### src/rtl/lzrw1_item_unpacker.sv
// Splits a raw LZRW1 byte stream (16-bit control word + up to ITEMS_PER_GROUP items)
// into one 16-bit item per transfer with a literal/copy flag for the decompressor.
module lzrw1_item_unpacker #(
  parameter int ITEMS_PER_GROUP = 16,
  parameter bit CW_MSB_FIRST    = 1'b0
) (
  input  logic        clock,
  input  logic        reset,
  input  logic [7:0]  in_byte,
  input  logic        in_valid,
  input  logic        in_last,
  output logic        in_ready,
  output logic [15:0] item_data,
  output logic        item_flag,
  output logic        item_valid,
  input  logic        dec_busy,
  output logic        stream_done,
  output logic        format_error
);

  localparam logic [2:0] CW_LO   = 3'd0;
  localparam logic [2:0] CW_HI   = 3'd1;
  localparam logic [2:0] ITEM_B0 = 3'd2;
  localparam logic [2:0] ITEM_B1 = 3'd3;
  localparam logic [2:0] PRESENT = 3'd4;
  localparam logic [2:0] HOLDOFF = 3'd5;
  localparam logic [2:0] ERROR   = 3'd6;

  localparam logic [3:0] LAST_IDX = 4'(ITEMS_PER_GROUP - 1);

  logic [2:0]  state;
  logic [15:0] cw;
  logic [3:0]  item_idx;
  logic        last_seen;
  logic        accept;
  logic [3:0]  sel_idx;
  logic        cw_bit;

  // in_ready is gated by reset so every output reads 0 while reset is held low
  assign in_ready     = reset && ((state == CW_LO) || (state == CW_HI) ||
                                  (state == ITEM_B0) || (state == ITEM_B1));
  assign item_valid   = (state == PRESENT);
  assign stream_done  = (state == HOLDOFF) && last_seen;
  assign format_error = (state == ERROR);
  assign accept       = in_valid && in_ready;
  assign sel_idx      = CW_MSB_FIRST ? (4'd15 - item_idx) : item_idx;
  assign cw_bit       = cw[sel_idx];

  always_ff @(posedge clock or negedge reset) begin
    if (!reset) begin
      state     <= CW_LO;
      cw        <= 16'h0000;
      item_idx  <= 4'd0;
      last_seen <= 1'b0;
      item_data <= 16'h0000;
      item_flag <= 1'b0;
    end else begin
      case (state)
        CW_LO: begin
          if (accept) begin
            if (in_last) begin
              state <= ERROR;
            end else begin
              cw[7:0] <= in_byte;
              state   <= CW_HI;
            end
          end
        end
        CW_HI: begin
          if (accept) begin
            if (in_last) begin
              state <= ERROR;
            end else begin
              cw[15:8] <= in_byte;
              item_idx <= 4'd0;
              state    <= ITEM_B0;
            end
          end
        end
        ITEM_B0: begin
          if (accept) begin
            item_flag <= cw_bit;
            if (!cw_bit) begin
              item_data <= {8'h00, in_byte};
              last_seen <= in_last;
              state     <= PRESENT;
            end else if (in_last) begin
              state <= ERROR;
            end else begin
              item_data[15:8] <= in_byte;
              state           <= ITEM_B1;
            end
          end
        end
        ITEM_B1: begin
          if (accept) begin
            item_data[7:0] <= in_byte;
            last_seen      <= in_last;
            state          <= PRESENT;
          end
        end
        PRESENT: begin
          if (!dec_busy) begin
            state <= HOLDOFF;
          end
        end
        // One idle cycle lets the decompressor raise busy before the next item
        HOLDOFF: begin
          if (last_seen) begin
            last_seen <= 1'b0;
            state     <= CW_LO;
          end else if (item_idx == LAST_IDX) begin
            state <= CW_LO;
          end else begin
            item_idx <= item_idx + 4'd1;
            state    <= ITEM_B0;
          end
        end
        ERROR: begin
          state <= ERROR;
        end
        default: begin
          state <= CW_LO;
        end
      endcase
    end
  end

endmodule

### config.mk
export PLATFORM = asap7
export DESIGN_NAME = lzrw1_item_unpacker
export DESIGN_NICKNAME = d
export VERILOG_FILES = /design/src/rtl/lzrw1_item_unpacker.sv
export SDC_FILE = /design/constraint.sdc
export NUM_CORES = 1
export LEC_CHECK = 0
export BUFFER_PORTS_ARGS = -buffer_cell BUFx4_ASAP7_75t_R
export CAP_MARGIN = 20
export CORE_MARGIN = 2
export CORE_UTILIZATION = 40
export CORNER = TC
export DETAILED_ROUTE_END_ITERATION = 7
export PLACE_DENSITY = 0.67
export REMOVE_ABC_BUFFERS = 1
export SLEW_MARGIN = 20
export SYNTH_ARGS = -nofsm -noshare
export SYNTH_HDL_FRONTEND = slang
export SYNTH_SLANG_ARGS = --single-unit
export TNS_END_PERCENT = 100
### constraint.sdc
# times in ps, capacitances in fF
create_clock -name clock -period 330 [get_ports clock]
set_input_delay 16.5 -clock clock [delete_from_list [all_inputs] [get_ports clock]]
set_output_delay 16.5 -clock clock [all_outputs]
set_load 1 [all_outputs]
### asap7_excerpts/config.mk
# Excerpt of asap7/config.mk
# A value set with ?= is a default, which the design's own settings replace.
export DONT_USE_CELLS          = *x1p*_ASAP7* *xp*_ASAP7*
export DONT_USE_CELLS          += SDF* ICG*
export IO_PLACER_H             ?= M4
export IO_PLACER_V             ?= M5
export MIN_ROUTING_LAYER       ?= M2
export MIN_CLK_ROUTING_LAYER   ?= M4
export MAX_ROUTING_LAYER       ?= M7
### asap7_excerpts/tech.lef
# Excerpt of asap7/lef/asap7_tech_1x_201209.lef
LAYER M1
  TYPE ROUTING ;
  DIRECTION VERTICAL ;
  PITCH 0.036 ;
  WIDTH 0.018 ;
END M1
LAYER M2
  TYPE ROUTING ;
  DIRECTION HORIZONTAL ;
  WIDTH 0.018 ;
  PITCH 0.045 0.036 ;
END M2
LAYER M3
  TYPE ROUTING ;
  DIRECTION VERTICAL ;
  PITCH 0.036 ;
  WIDTH 0.018 ;
END M3
LAYER M4
  TYPE ROUTING ;
  DIRECTION HORIZONTAL ;
  PITCH 0.048 ;
  WIDTH 0.024 ;
END M4
LAYER M5
  TYPE ROUTING ;
  DIRECTION VERTICAL ;
  PITCH 0.048 ;
  WIDTH 0.024 ;
END M5
LAYER M6
  TYPE ROUTING ;
  DIRECTION HORIZONTAL ;
  PITCH 0.064 ;
  WIDTH 0.032 ;
END M6
LAYER M7
  TYPE ROUTING ;
  DIRECTION VERTICAL ;
  PITCH 0.064 ;
  WIDTH 0.032 ;
  TYPE ROUTING ;
  DIRECTION VERTICAL ;
END M7
# Excerpt of asap7/lef/asap7sc7p5t_28_R_1x_220121a.lef
SITE asap7sc7p5t
  CLASS CORE ;
  SIZE 0.054 BY 0.270 ;
END asap7sc7p5t
### asap7_excerpts/setRC.tcl
# Excerpt of asap7/setRC.tcl
# Resistance in kohm and capacitance in fF, per um of wire. Final timing uses extracted values instead.
set_layer_rc -layer M2 -resistance 4.62311E-02 -capacitance 1.84542E-01
set_layer_rc -layer M3 -resistance 3.63251E-02 -capacitance 1.53955E-01
set_layer_rc -layer M4 -resistance 2.03083E-02 -capacitance 1.89434E-01
set_layer_rc -layer M5 -resistance 1.93005E-02 -capacitance 1.71593E-01
set_layer_rc -layer M6 -resistance 1.18619E-02 -capacitance 1.76146E-01
set_layer_rc -layer M7 -resistance 1.25311E-02 -capacitance 1.47030E-01
set_wire_rc -signal -resistance 3.23151E-02 -capacitance 1.73323E-01
set_wire_rc -clock -resistance 5.13971E-02 -capacitance 1.44549E-01
### asap7_excerpts/cells.lib
/* Parts of the Liberty data used for synthesis and timing (excerpt, values as in the source). It
   holds, for a selection of cell families, the type with the most total area after synthesis of the
   first run. Some cells of the worst setup path after layout of the first run are included. Delay
   tables are given for some arcs of that path, cut to the rows and columns near its slews and
   loads. Where several tables fit an arc's edges, the slowest sets its delay; tables that set no
   delay on this path are left out. The other tables are samples, cut to their first index points.
   Units and nominal conditions, the same in each file, are given once. Everything else is left out.
   */
/* asap7/lib/NLDM/asap7sc7p5t_AO_RVT_TT_nldm_211120.lib.gz */
library (asap7sc7p5t_AO_RVT_TT_nldm_211120) {
  delay_model : table_lookup;
  capacitive_load_unit (1,ff);
  leakage_power_unit : "1pW";
  time_unit : "1ps";
  voltage_unit : "1V";
  nom_temperature : 25;
  nom_voltage : 0.7;
  operating_conditions (PVT_0P7V_25C) {
    process : 1;
    temperature : 25;
    voltage : 0.7;
  }
  lu_table_template (delay_template_7x7_x1) {
    variable_1 : input_net_transition;
    variable_2 : total_output_net_capacitance;
  }
  power_lut_template (power_template_7x7_x1) {
    variable_1 : input_transition_time;
    variable_2 : total_output_net_capacitance;
  }
  cell (AO21x1_ASAP7_75t_R) {
    area : 0.08748;
    leakage_power () {
      value : 121.333;
    }
    pin (Y) {
      direction : output;
      function : "(A1 * A2) + (B)";
      internal_power () {
        related_pin : "B";
        when : "(!A1 * !A2)";
        rise_power (power_template_7x7_x1) {
          index_1 ("5, 10, 20");
          index_2 ("0.72, 1.44");
          values ( \
            "0.101072, 0.105126", \
            "0.096912, 0.100737", \
            "0.092836, 0.0960597" \
          );
        }
      }
    }
    pin (A1) {
      direction : input;
      capacitance : 0.556025;
      rise_capacitance : 0.556025;
      fall_capacitance : 0.547479;
    }
    pin (A2) {
      direction : input;
      capacitance : 0.57002;
      rise_capacitance : 0.57002;
      fall_capacitance : 0.56961;
    }
    pin (B) {
      direction : input;
      capacitance : 0.570737;
      rise_capacitance : 0.56451;
      fall_capacitance : 0.570737;
    }
  }
  cell (AO221x2_ASAP7_75t_R) {
    area : 0.16038;
    pin (Y) {
      direction : output;
      function : "(A1 * A2) + (B1 * B2) + (C)";
      timing () {
        related_pin : "A1";
        timing_sense : positive_unate;
        timing_type : combinational;
        when : "(A2 * B1 * !B2 * !C)";
        cell_fall (delay_template_7x7_x1) {
          index_1 ("5, 10, 20, 40");
          index_2 ("1.44, 2.88, 5.76");
          values ( \
            "35.3965, 39.5474, 46.1103", \
            "36.6247, 40.7756, 47.3767", \
            "38.7188, 42.8622, 49.4812", \
            "42.5235, 46.7131, 53.3347" \
          );
        }
      }
    }
    pin (A1) {
      direction : input;
      capacitance : 0.47135;
      rise_capacitance : 0.464397;
      fall_capacitance : 0.47135;
    }
    pin (A2) {
      direction : input;
      capacitance : 0.437134;
      rise_capacitance : 0.435145;
      fall_capacitance : 0.437134;
    }
    pin (B1) {
      direction : input;
      capacitance : 0.517559;
      rise_capacitance : 0.51737;
      fall_capacitance : 0.517559;
    }
    pin (B2) {
      direction : input;
      capacitance : 0.484716;
      rise_capacitance : 0.484716;
      fall_capacitance : 0.479205;
    }
    pin (C) {
      direction : input;
      capacitance : 0.481283;
      rise_capacitance : 0.474707;
      fall_capacitance : 0.481283;
    }
  }
}
/* asap7/lib/NLDM/asap7sc7p5t_INVBUF_RVT_TT_nldm_220122.lib.gz */
library (asap7sc7p5t_INVBUF_RVT_TT_nldm_211120) {
  lu_table_template (delay_template_7x7_x1) {
    variable_1 : input_net_transition;
    variable_2 : total_output_net_capacitance;
  }
  cell (BUFx3_ASAP7_75t_R) {
    area : 0.08748;
    pin (Y) {
      direction : output;
      function : "A";
      timing () {
        related_pin : "A";
        timing_sense : positive_unate;
        timing_type : combinational;
        cell_fall (delay_template_7x7_x1) {
          index_1 ("10, 20");
          index_2 ("5.76, 11.52");
          values ( \
            "24.3236, 30.9962", \
            "27.9728, 34.4761" \
          );
        }
      }
    }
    pin (A) {
      direction : input;
      capacitance : 0.62959;
      rise_capacitance : 0.62959;
      fall_capacitance : 0.629566;
    }
  }
  cell (INVx1_ASAP7_75t_R) {
    area : 0.04374;
    leakage_power () {
      value : 51.1588;
    }
    pin (Y) {
      direction : output;
      function : "!A";
    }
    pin (A) {
      direction : input;
      capacitance : 0.619928;
      rise_capacitance : 0.619928;
      fall_capacitance : 0.619647;
    }
  }
}
/* asap7/lib/NLDM/asap7sc7p5t_OA_RVT_TT_nldm_211120.lib.gz */
library (asap7sc7p5t_OA_RVT_TT_nldm_211120) {
  lu_table_template (delay_template_7x7_x1) {
    variable_1 : input_net_transition;
    variable_2 : total_output_net_capacitance;
  }
  cell (OA33x2_ASAP7_75t_R) {
    area : 0.1458;
    pin (Y) {
      direction : output;
      function : "(A1 * B1) + (A1 * B2) + (A1 * B3) + (A2 * B1) + (A2 * B2) + (A2 * B3) + (A3 * B1) + (A3 * B2) + (A3 * B3)";
      timing () {
        related_pin : "A2";
        timing_sense : positive_unate;
        timing_type : combinational;
        when : "(!A1 * !A3 * B1 * B2 * B3)";
        cell_fall (delay_template_7x7_x1) {
          index_1 ("5, 10");
          index_2 ("1.44, 2.88");
          values ( \
            "40.2326, 44.528", \
            "41.4966, 45.7918" \
          );
        }
      }
    }
    pin (A1) {
      direction : input;
      capacitance : 0.515753;
      rise_capacitance : 0.514662;
      fall_capacitance : 0.515753;
    }
    pin (A2) {
      direction : input;
      capacitance : 0.48583;
      rise_capacitance : 0.485662;
      fall_capacitance : 0.48583;
    }
    pin (A3) {
      direction : input;
      capacitance : 0.550441;
      rise_capacitance : 0.550441;
      fall_capacitance : 0.542325;
    }
    pin (B1) {
      direction : input;
      capacitance : 0.548862;
      rise_capacitance : 0.542204;
      fall_capacitance : 0.548862;
    }
    pin (B2) {
      direction : input;
      capacitance : 0.529477;
      rise_capacitance : 0.523127;
      fall_capacitance : 0.529477;
    }
    pin (B3) {
      direction : input;
      capacitance : 0.585068;
      rise_capacitance : 0.585068;
      fall_capacitance : 0.585057;
    }
  }
}
/* asap7/lib/NLDM/asap7sc7p5t_SEQ_RVT_TT_nldm_220123.lib */
library (asap7sc7p5t_SEQ_RVT_TT_nldm_220123) {
  power_lut_template (passive_power_template_7x1) {
    variable_1 : input_transition_time;
  }
  cell (DFFASRHQNx1_ASAP7_75t_R) {
    area : 0.37908;
    leakage_power () {
      value : 288.555;
    }
    pin (QN) {
      direction : output;
      function : "IQN";
    }
    pin (CLK) {
      direction : input;
      capacitance : 0.462899;
      rise_capacitance : 0.462899;
      fall_capacitance : 0.461096;
      internal_power () {
        when : "(!D * !RESETN * !SETN * !QN)";
        rise_power (passive_power_template_7x1) {
          index_1 ("5, 10");
          values ( \
            "0.267014, 0.264108" \
          );
        }
      }
    }
    pin (D) {
      direction : input;
      capacitance : 0.561679;
      rise_capacitance : 0.561679;
      fall_capacitance : 0.558755;
    }
    pin (RESETN) {
      direction : input;
      capacitance : 0.73979;
      rise_capacitance : 0.73979;
      fall_capacitance : 0.737324;
    }
    pin (SETN) {
      direction : input;
      capacitance : 1.07945;
      rise_capacitance : 1.07724;
      fall_capacitance : 1.07945;
    }
    ff (IQN,IQNN) {
      clear : "!SETN";
      clocked_on : "CLK";
      next_state : "!D";
      preset : "!RESETN";
    }
  }
}
/* asap7/lib/NLDM/asap7sc7p5t_SIMPLE_RVT_TT_nldm_211120.lib.gz */
library (asap7sc7p5t_SIMPLE_RVT_TT_nldm_211120) {
  lu_table_template (delay_template_7x7_x1) {
    variable_1 : input_net_transition;
    variable_2 : total_output_net_capacitance;
  }
  cell (AND2x2_ASAP7_75t_R) {
    area : 0.08748;
    pin (Y) {
      direction : output;
      function : "(A * B)";
      timing () {
        related_pin : "B";
        timing_sense : positive_unate;
        timing_type : combinational;
        cell_fall (delay_template_7x7_x1) {
          index_1 ("20, 40");
          index_2 ("1.44, 2.88");
          values ( \
            "24.3725, 27.4639", \
            "30.8326, 34.0313" \
          );
        }
      }
    }
    pin (A) {
      direction : input;
      capacitance : 0.483326;
      rise_capacitance : 0.483326;
      fall_capacitance : 0.470103;
    }
    pin (B) {
      direction : input;
      capacitance : 0.526322;
      rise_capacitance : 0.526025;
      fall_capacitance : 0.526322;
    }
  }
  cell (NOR2x1_ASAP7_75t_R) {
    area : 0.08748;
    leakage_power () {
      value : 82.0628;
    }
    pin (Y) {
      direction : output;
      function : "(!A * !B)";
    }
    pin (A) {
      direction : input;
      capacitance : 1.00136;
      rise_capacitance : 0.963743;
      fall_capacitance : 1.00136;
    }
    pin (B) {
      direction : input;
      capacitance : 1.01718;
      rise_capacitance : 1.01718;
      fall_capacitance : 1.01471;
    }
  }
  cell (OR2x2_ASAP7_75t_R) {
    area : 0.08748;
    pin (Y) {
      direction : output;
      function : "(A) + (B)";
      timing () {
        related_pin : "B";
        timing_sense : positive_unate;
        timing_type : combinational;
        cell_fall (delay_template_7x7_x1) {
          index_1 ("10, 20, 40, 80");
          index_2 ("1.44, 2.88, 5.76");
          values ( \
            "24.0987, 27.5225, 33.2169", \
            "27.3217, 30.7461, 36.4453", \
            "33.2661, 36.7419, 42.4701", \
            "41.655, 45.286, 51.1951" \
          );
        }
      }
    }
    pin (A) {
      direction : input;
      capacitance : 0.506717;
      rise_capacitance : 0.495458;
      fall_capacitance : 0.506717;
    }
    pin (B) {
      direction : input;
      capacitance : 0.520764;
      rise_capacitance : 0.520764;
      fall_capacitance : 0.519559;
    }
  }
}
The excerpt's cells in the synthesized netlist of the first run

Instances and area:

| cell             | number | area (um^2) |
|---|---|---|
| DFFASRHQNx1      | 41     | 15.542 |
| AO21x1           | 26     | 2.274 |
| INVx1            | 33     | 1.443 |
| NOR2x1           | 15     | 1.312 |
| AND2x2           | 12     | 1.050 |
| OR2x2            | 3      | 0.262 |
| BUFx3            | 2      | 0.175 |
| AO221x2          | 1      | 0.160 |
| OA33x2           | 1      | 0.146 |
| other types (24) | 83     | 8.806 |
| all cells        | 217    | 31.172 |

Cell delays on the worst setup path of the routed design of the first run

With extracted wires. A load is pins plus wire; the timer also models wire resistance, so a delay can differ from the table's value at that load.

Path kind: flip-flop to flip-flop
Launch clock arrival: 52.5 ps

Arc by arc:

| cell        | pins    | edge in and out | input wire delay (ps) | input slew (ps) | output load (fF) | arc delay (ps) | output arrival (ps) |
|---|---|---|---|---|---|---|---|
| DFFASRHQNx1 | CLK->QN | rise->rise      | 0.0                   | 34.1            | 5.64             | 87.3           | 139.8 |
| INVx2       | A->Y    | rise->fall      | 0.5                   | 63.8            | 5.70             | 28.8           | 169.1 |
| AND2x2      | B->Y    | fall->fall      | 0.5                   | 33.9            | 0.61             | 27.0           | 196.6 |
| OA33x2      | A2->Y   | fall->fall      | 0.0                   | 7.8             | 1.20             | 40.2           | 236.9 |
| AO221x2     | A1->Y   | fall->fall      | 0.1                   | 15.8            | 2.17             | 39.8           | 276.8 |
| BUFx3       | A->Y    | fall->fall      | 0.3                   | 17.4            | 7.67             | 28.8           | 305.9 |
| OR2x2       | B->Y    | fall->fall      | 0.7                   | 22.9            | 2.58             | 30.8           | 337.4 |
| AOI22x1     | B1->Y   | fall->rise      | 0.1                   | 16.5            | 1.13             | 17.3           | 354.9 |

Arrival: 355.0 ps
Data required time: 363.2 ps
Setup slack: 8.1 ps

==> results of run 1 <==
[cell type report]
class	instances	area, sq um
Timing Repair Buffer	58	5.38
Inverter	34	1.50
Tap cell	64	1.87
Tie cell	41	1.79
Multi-Input combinational cell	130	13.1
Sequential cell	41	15.5
Clock buffer	8	0.583
Fill cell	425	35.9
[flip-flops by register name (all words and copies together), names as in the netlist]
signal / flops
cw: 16
item_idx: 4
last_seen: 1
item_flag: 1
state: 3
item_data: 16
[worst max-delay path, stage by stage (launching register included)]
cell	delay, ps
DFFASRHQNx1	87
INVx2	29
AND2x2	27
OA33x2	40
AO221x2	40
BUFx3	29
OR2x2	31
AOI22x1	17
[final timing paths]
path                              from           end  slack, ps  depth (start not counted)
max                        item_idx[0]      state[1]          8                          7
min                         in_byte[3]         cw[3]          4                          3
max reg2reg                item_idx[0]      state[1]          8                          7
min reg2reg                item_idx[3]   item_idx[3]         68                          1
max in group asynchronous        reset  item_data[8]        290                          3
min in group asynchronous        reset        cw[14]          7                          3
[repair_timing]
action	in CTS	in global routing
hold buffers	12	0
endpoints found under the hold margin	44	0
setup buffers	0	1
setup endpoints to repair	0	11
[stage by stage]
step                worst slack [ps]  power (mW)
floorplan                      -11.8       0.522
global placement                11.5       0.628
detailed placement              5.84       0.631
CTS                             1.61       0.702
global route                    2.30       0.727
finish                          8.14       0.700
[cells by family after synthesis]
| logic type | after synthesis | share of synthesized area (%) |
|---|---|---|
| and+or+nand+nor | 67 | 20.1 |
| AOI/OAI and AO/OA | 63 | 21.8 |
| buffers and inverters | 45 | 8.09 |
| other | 1 | 0.140 |
| DFF | 41 | 49.9 |
[where the power goes]
part | internal (mW) | switching (mW) | leakage [nW]
Sequential | 0.227 | 0.0439 | 6.90
Combinational | 0.195 | 0.166 | 19.5
Clock | 0.0243 | 0.0448 | 0.546
Total | 0.446 | 0.254 | 26.9
[cell usage in the layout (no fill, tap or decap)]
cell / instances
AND3x1: 6
OAI21x1: 2
OR4x1: 2
INVx1: 33
INVx2: 1
BUFx4: 33
OA21x2: 3
OR5x1: 1
AND2x2: 12
AO32x1: 9
NOR2x1: 15
OR3x1: 4
NAND3x1: 1
BUFx3: 13
AOI22x1: 1
AO21x1: 26
NOR3x1: 1
AOI21x1: 3
AND5x1: 1
DFFASRHQNx1: 41
NAND2x1: 10
TIEHIx1: 41
OA33x2: 1
OA211x2: 3
AO22x1: 2
AO221x2: 1
BUFx2: 20
OA22x2: 1
AO21x2: 9
OR2x2: 3
AND4x1: 11
OA221x2: 2
[synth_stat cells]
cell type	n
BUFx4f	1
NOR3x1	1
OA221x2	2
OR5x1	1
INVx1	33
AO221x2	1
OR4x1	2
OA33x2	1
BUFx3	2
AND3x1	6
OAI21x1	2
AND2x2	12
NAND2x1	10
OR3x1	4
AOI21x1	3
AOI22x1	1
NOR2x1	15
AND4x1	11
AND5x1	1
BUFx6f	2
TIEHIx1	1
OA22x2	1
INVx2	1
AO21x1	26
AO32x1	9
DFFASRHQNx1	41
AO22x1	2
OA21x2	3
AO21x2	9
BUFx2	6
OA211x2	3
NAND3x1	1
OR2x2	3
[metal layers]
metal	global-route usage, %	wire [um]	vias to the layer above
M3	9.86	319	148
M1	-	-	892
M7	0	0	-
M2	11.1	250	1288
M4	2.46	81	27
M6	0	0	0
M5	1.78	26	0
==> impl_metrics.toml, run 1 <==
[run_status]
outcome = "completed"

[synth]
synth_area_leaders = "DFFASRHQNx1 50%, AO21x1 7.3%, INVx1 4.6%"
ys_warn_count = 1
ys_types = 33
yosysTopAreaCellShare_pct = 49.9
ys_seq_area_share_pct = 49.9
syn_avg_cell_area_sq_um = 0.144
yosys.area.top_type = "DFFASRHQNx1"
synth_area_sq_um = 31.2
synth_seq_cells = 41
netlist_instances = 217

[clock_network]
clk_pin_slew_worst_paths_ps = 37
cts_buffers = 5
clock_latency_ps = 54
clock_tree.root_cell = "BUFx2"
h-tree-depth = 2
cts_tree = "done"
cts.sinks = 41
ctsResizeCount = 0
clockBufferDepth = 2

[route]
routed_wl_um = 678
vias_per_cell = 6.26
dr.first_iter.drc_count = 61
first_pass_iters = 3
vias = 2355
routedWlPerCell_um = 1.80
ant_nets = 0
drc_errors = 0

[place]
dpl.hpwl_um = 520
place_inst = 355
placed_cell_area_sq_um = 38.2
portBuffers = 33
place_congestion = 0.571

[final_layout]
drive_gt1_share_pct = 32.7
post-route-util_pct = 52.6
antennaDiodeCount = 0
stdcell_count = 376
final_area_sq_um = 39.7
syn_to_final_growth_pct = 27.5
nets = 324

[floorplan]
die_w_um = 12.8
die_h_um = 12.8
start_util_pct = 41.2
die_area_sq_um = 165
rows = 32
num_io_pins = 34
core-area_sq_um = 75.6

[sta]
worst_slew_pin_slew_ps = 82.8
rsz0062_at_grt = "false"
period_share_pct = 97.5
drv_slew = 0
timing.fmax_ghz = 3.11
setup_viol = 0
slew_headroom_pct = 74.1
fin_crit_ps = 322
timing.hold.ws_ps = 4.03
setup_tns_ps = 0
fin_skew_ps = 5.60
hold_viol = 0

[pwr]
powerDensity_nw_per_um2 = 17600
leakage_nw = 26.9
peakVddDrop_mv = 3.38

[global_route]
grt_pass1_wl_um = 1110
grt_max_degree = 23
grt.overflow.total = 0
grtUsageTotal_pct = 5.16
grt_pass1_vias = 2221

[worst_hold_path]
hold_path_class = "in -> reg"

[worst_setup_path]
criticalPathCategory = "reg -> reg"
crit_path_max_fanout = 11
cp.required_ps = 363
critPathArrivalTime_ps = 355
critPathCaptureType = "flop"
start_kind = "flop"

[job]
maxCapViolCount = 0
Power figures use the tool's default switching activity.
==> run 2: changes to the inputs <==
--- a/config.mk
+++ b/config.mk
@@ -7,7 +7,7 @@
 export LEC_CHECK = 0
 export BUFFER_PORTS_ARGS = -buffer_cell BUFx4_ASAP7_75t_R
 export CAP_MARGIN = 20
-export CORE_MARGIN = 2
+export CORE_MARGIN = 1
 export CORE_UTILIZATION = 40
 export CORNER = TC
 export DETAILED_ROUTE_END_ITERATION = 7
==> impl_metrics.toml, run 2 (synthesis gave the netlist of run 1 again) <==
[place]
place_congestion = 0.558
portBuffers = 33
dpl.hpwl_um = 473
place_inst = 355

[route]
vias = 2318
routed_wl_um = 636
first_pass_iters = 3
vias_per_cell = 6.12
drc_errors = 0
ant_nets = 0
dr.first_iter.drc_count = 34
routedWlPerCell_um = 1.68

[floorplan]
rows = 32
start_util_pct = 41.2
core-area_sq_um = 75.6
num_io_pins = 34
die_w_um = 10.8
die_h_um = 10.8
die_area_sq_um = 117

[run_status]
outcome = "completed"

[sta]
drv_slew = 0
rsz0062_at_grt = "false"
timing.hold.ws_ps = 3.33
worst_slew_pin_slew_ps = 105
period_share_pct = 98.2
setup_tns_ps = 0
fin_skew_ps = 6.47
hold_viol = 0
fin_crit_ps = 324
setup_viol = 0
timing.fmax_ghz = 3.08
slew_headroom_pct = 67.3

[pwr]
peakVddDrop_mv = 3.20
powerDensity_nw_per_um2 = 17600
leakage_nw = 27.5

[clock_network]
clockBufferDepth = 2
cts_tree = "done"
clock_latency_ps = 54
cts.sinks = 41
cts_buffers = 5
clk_pin_slew_worst_paths_ps = 39
clock_tree.root_cell = "BUFx2"
h-tree-depth = 2

[worst_setup_path]
critPathCaptureType = "flop"
critPathArrivalTime_ps = 356
start_kind = "flop"
criticalPathCategory = "reg -> reg"
crit_path_max_fanout = 11
r2r_cells = 7
cp.required_ps = 362

[global_route]
grt.overflow.total = 0
grt_max_degree = 35
grtUsageTotal_pct = 7.08
grt_pass1_vias = 2201
grt_pass1_wl_um = 1030

[final_layout]
reg.largest.list = "cw (16), item_data (16), item_idx (4)"
antennaDiodeCount = 0
mostFrequentLayoutCells = "41 x DFFASRHQNx1, 41 x TIEHIx1, 33 x INVx1, 33 x BUFx4, 26 x AO21x1"
fill_cells = 420
stdcell_count = 379
drive_gt1_share_pct = 33.3
nets = 328
syn_to_final_growth_pct = 28.8

[worst_hold_path]
hold_depth = 3
hold_path_class = "in -> reg"

[job]
maxCapViolCount = 0
==> run 2: layer usage <==
layer	wire, um	track usage [%]	vias to the layer above
M2	245	16.5	1263
M1	-	-	899
M6	0	0	0
M4	62	2.41	21
M5	19	2.13	0
M7	0	0	-
M3	308	13.7	135
==> run 2: timing repair <==
item | CTS | global route
endpoints found under the setup margin | 0 | 1
resized for setup | 0 | 1
setup buffers | 0 | 1
endpoints found under the hold margin | 35 | 4
hold buffers | 13 | 3
==> run 2: report_power, final <==
part           total [mW]  internal [mW]  switching, mW
sequential          0.270          0.227         0.0428
combinational       0.361          0.196          0.165
clock              0.0766         0.0295         0.0471
==> run 2: final timing paths <==
path,start,end,slack [ps]
max,item_idx[0],state[1],6
min,in_byte[0],item_data[8],3
max reg2reg,item_idx[0],state[1],6
min reg2reg,item_idx[3],item_idx[3],69
max in group asynchronous,reset,last_seen,269
min in group asynchronous,reset,item_idx[0],12
==> run 2: per-stage QoR <==
| step | util [%] | total power [mW] | worst slack [ps] | cell area, sq um |
|---|---|---|---|---|
| 6_report | 53.1 | 0.707 | 5.80 | 40.1 |
| 4_1_cts | 52.6 | 0.706 | 8.57 | 39.8 |
| 3_3_place_gp | 50.5 | 0.627 | 20.1 | 38.2 |
| 5_1_grt | 53.1 | 0.732 | 0.0741 | 40.1 |
| 2_1_floorplan | - | 0.522 | -11.8 | 31.9 |
| 3_5_place_dp | 50.5 | 0.628 | 17.8 | 38.2 |
==> run 2: worst max-delay path: stages (launching register included) <==
cell,delay (ps)
DFFASRHQNx1,91
AND2x2,33
AO21x1,23
OA221x2,38
AO221x2,40
BUFx3,29
OR2x2,30
AOI22x1,16
==> run 2: area by class of cell <==
cell class              instances  area (sq um)  share of cell area [%]
flip-flops and latches         41          15.5                    38.7
multi-input cells             130          13.1                    32.5
repair buffers                 62          5.73                    14.3
well taps                      64          1.87                    4.65
tie cells                      41          1.79                    4.47
inverters                      34          1.50                    3.74
clock buffers                   6         0.569                    1.42
clock inverters                 1        0.0729                   0.182
==> run 3: changes to the inputs <==
--- a/config.mk
+++ b/config.mk
@@ -5,13 +5,13 @@
 export SDC_FILE = /design/constraint.sdc
 export NUM_CORES = 1
 export LEC_CHECK = 0
-export BUFFER_PORTS_ARGS = -buffer_cell BUFx4_ASAP7_75t_R
 export CAP_MARGIN = 20
 export CORE_MARGIN = 1
 export CORE_UTILIZATION = 40
 export CORNER = TC
 export DETAILED_ROUTE_END_ITERATION = 7
-export PLACE_DENSITY = 0.67
+export DONT_BUFFER_PORTS = 1
+export PLACE_DENSITY = 0.63
 export REMOVE_ABC_BUFFERS = 1
 export SLEW_MARGIN = 20
 export SYNTH_ARGS = -nofsm -noshare
==> impl_metrics.toml, run 3 (synthesis gave the netlist of run 1 again) <==
[route]
wl_m2_um = 252
ant_nets = 0
dr_wl_m4_um = 74
wl_m3_um = 322
first_pass_iters = 3
routedWlPerCell_um = 1.83
drc_errors = 0
dr.first_iter.drc_count = 27
vias = 2379
vias_per_cell = 6.41
routed_wl_um = 678

[floorplan]
core-area_sq_um = 75.6
start_util_pct = 41.2
num_io_pins = 34
die_h_um = 10.8
die_area_sq_um = 117
die_w_um = 10.8
rows = 32

[worst_setup_path]
critPathArrivalTime_ps = 362
r2r_start = "item_idx[0]"
start_kind = "flop"
cp.required_ps = 367
critPathCaptureType = "flop"
critPathLaunch = "item_idx[0]"
crit_path_max_fanout = 11
criticalPathCategory = "reg -> reg"

[job]
maxCapViolCount = 0

[global_route]
grt.overflow.total = 0
grt_pass1_wl_um = 1050
grt_max_degree = 44
grt_pass1_vias = 2115
grtUsageTotal_pct = 7.24

[sta]
worst_slew_pin_slew_ps = 187
rsz0062_at_grt = "true"
timing.fmax_ghz = 3.08
period_share_pct = 98.5
drv_slew = 0
fin_crit_ps = 325
setup_viol = 0
fin_skew_ps = 6.14
hold_viol = 0
slew_headroom_pct = 41.7

[pwr]
powerDensity_nw_per_um2 = 17600
internal_power_uw = 416
peakVddDrop_mv = 3.52
power_frac_clock_pct = 11.0
power_uw = 680
p_seq_share_pct = 40.2
pwr-share-comb_pct = 48.8
power_switching_uw = 265
power_switching_share_pct = 38.9
leakage_nw = 24.7

[final_layout]
antennaDiodeCount = 0
nets = 319
mostFrequentLayoutCells = "47 x BUFx2, 41 x DFFASRHQNx1, 41 x TIEHIx1"
layout_commonest_cell = "BUFx2"
stdcell_count = 371
syn_to_final_growth_pct = 23.9
reg.largest.list = "cw (16), item_data (16), item_idx (4)"
drive_gt1_share_pct = 32.6

[place]
dpl.hpwl_um = 462
place_congestion = 0.544
place_inst = 320
portBuffers = 0

[run_status]
outcome = "completed"

[clock_network]
clk_pin_slew_worst_paths_ps = 43
cts_buffers = 5
clock_latency_ps = 57
clockBufferDepth = 2
cts.sinks = 41
h-tree-depth = 2
cts_tree = "done"
clock_tree.root_cell = "BUFx2"

[worst_hold_path]
hold_path_class = "in -> reg"
min-delay-start = "in_valid"
run 3: final cells by class:
type / count / area (sq um)
tie: 41 / 1.79
clock inverter: 3 / 0.262
timing repair buffer: 53 / 4.08
inverter: 34 / 1.50
tap: 64 / 1.87
fill: 416 / 37.0
clock buffer: 5 / 0.365
sequential: 41 / 15.5
multi-input combinational: 130 / 13.2
run 3: critical path: stages, from the launching register on:
cell,delay [ps]
DFFASRHQNx1,93
AND2x2,34
AO21x1,23
OA221x2,38
AO221x2,40
BUFx3,29
OR2x2,31
AOI22x1,16
run 3: final timing paths:
kind	endpoint	slack, ps	cells after the start
min in group asynchronous	item_data[7]	9	2
max reg2reg	state[1]	5	7
max	state[1]	5	7
min	item_idx[3]	3	4
min reg2reg	cw[15]	70	2
max in group asynchronous	cw[13]	281	2
run 3: repair_timing:
item	CTS	global route
endpoints found under the hold margin	78	0
resized for setup	0	4
setup endpoints to repair	0	8
setup buffers	0	1
hold buffers	42	0
run 3: power groups by stage:
stage | clock [mW] | sequential, mW | combinational, mW
final | 0.0748 | 0.273 | 0.332
after global routing | 0.0795 | 0.278 | 0.346
after CTS | 0.0750 | 0.273 | 0.322
after detailed placement | 0 | 0.279 | 0.296
after global placement | 0 | 0.278 | 0.295
after floorplan | 0 | 0.279 | 0.243
run 3: layer usage:
| layer | track usage (%) | up-vias | share of wire, % |
|---|---|---|---|
| M5 | 2.06 | 0 | 4.1 |
| M7 | 0 | - | 0 |
| M1 | - | 882 | - |
| M4 | 2.59 | 27 | 11 |
| M6 | 0 | 0 | 0 |
| M3 | 14.3 | 144 | 47 |
| M2 | 16.5 | 1326 | 37 |
run 3: stage by stage:
step                worst slack, ps  hold WS [ps]  cell area (sq um)  TNS (ps)  util (%)
global placement               19.1         -3.88               34.6         0      45.8
detailed placement             16.9         -3.99               34.6         0      45.8
finish                         4.92          3.46               38.6         0      51.1
global route                 -0.294          2.77               38.6    -0.294      51.1
floorplan                     -11.8         -4.66               31.9     -86.1         -
CTS                            6.75          1.63               38.3         0      50.7
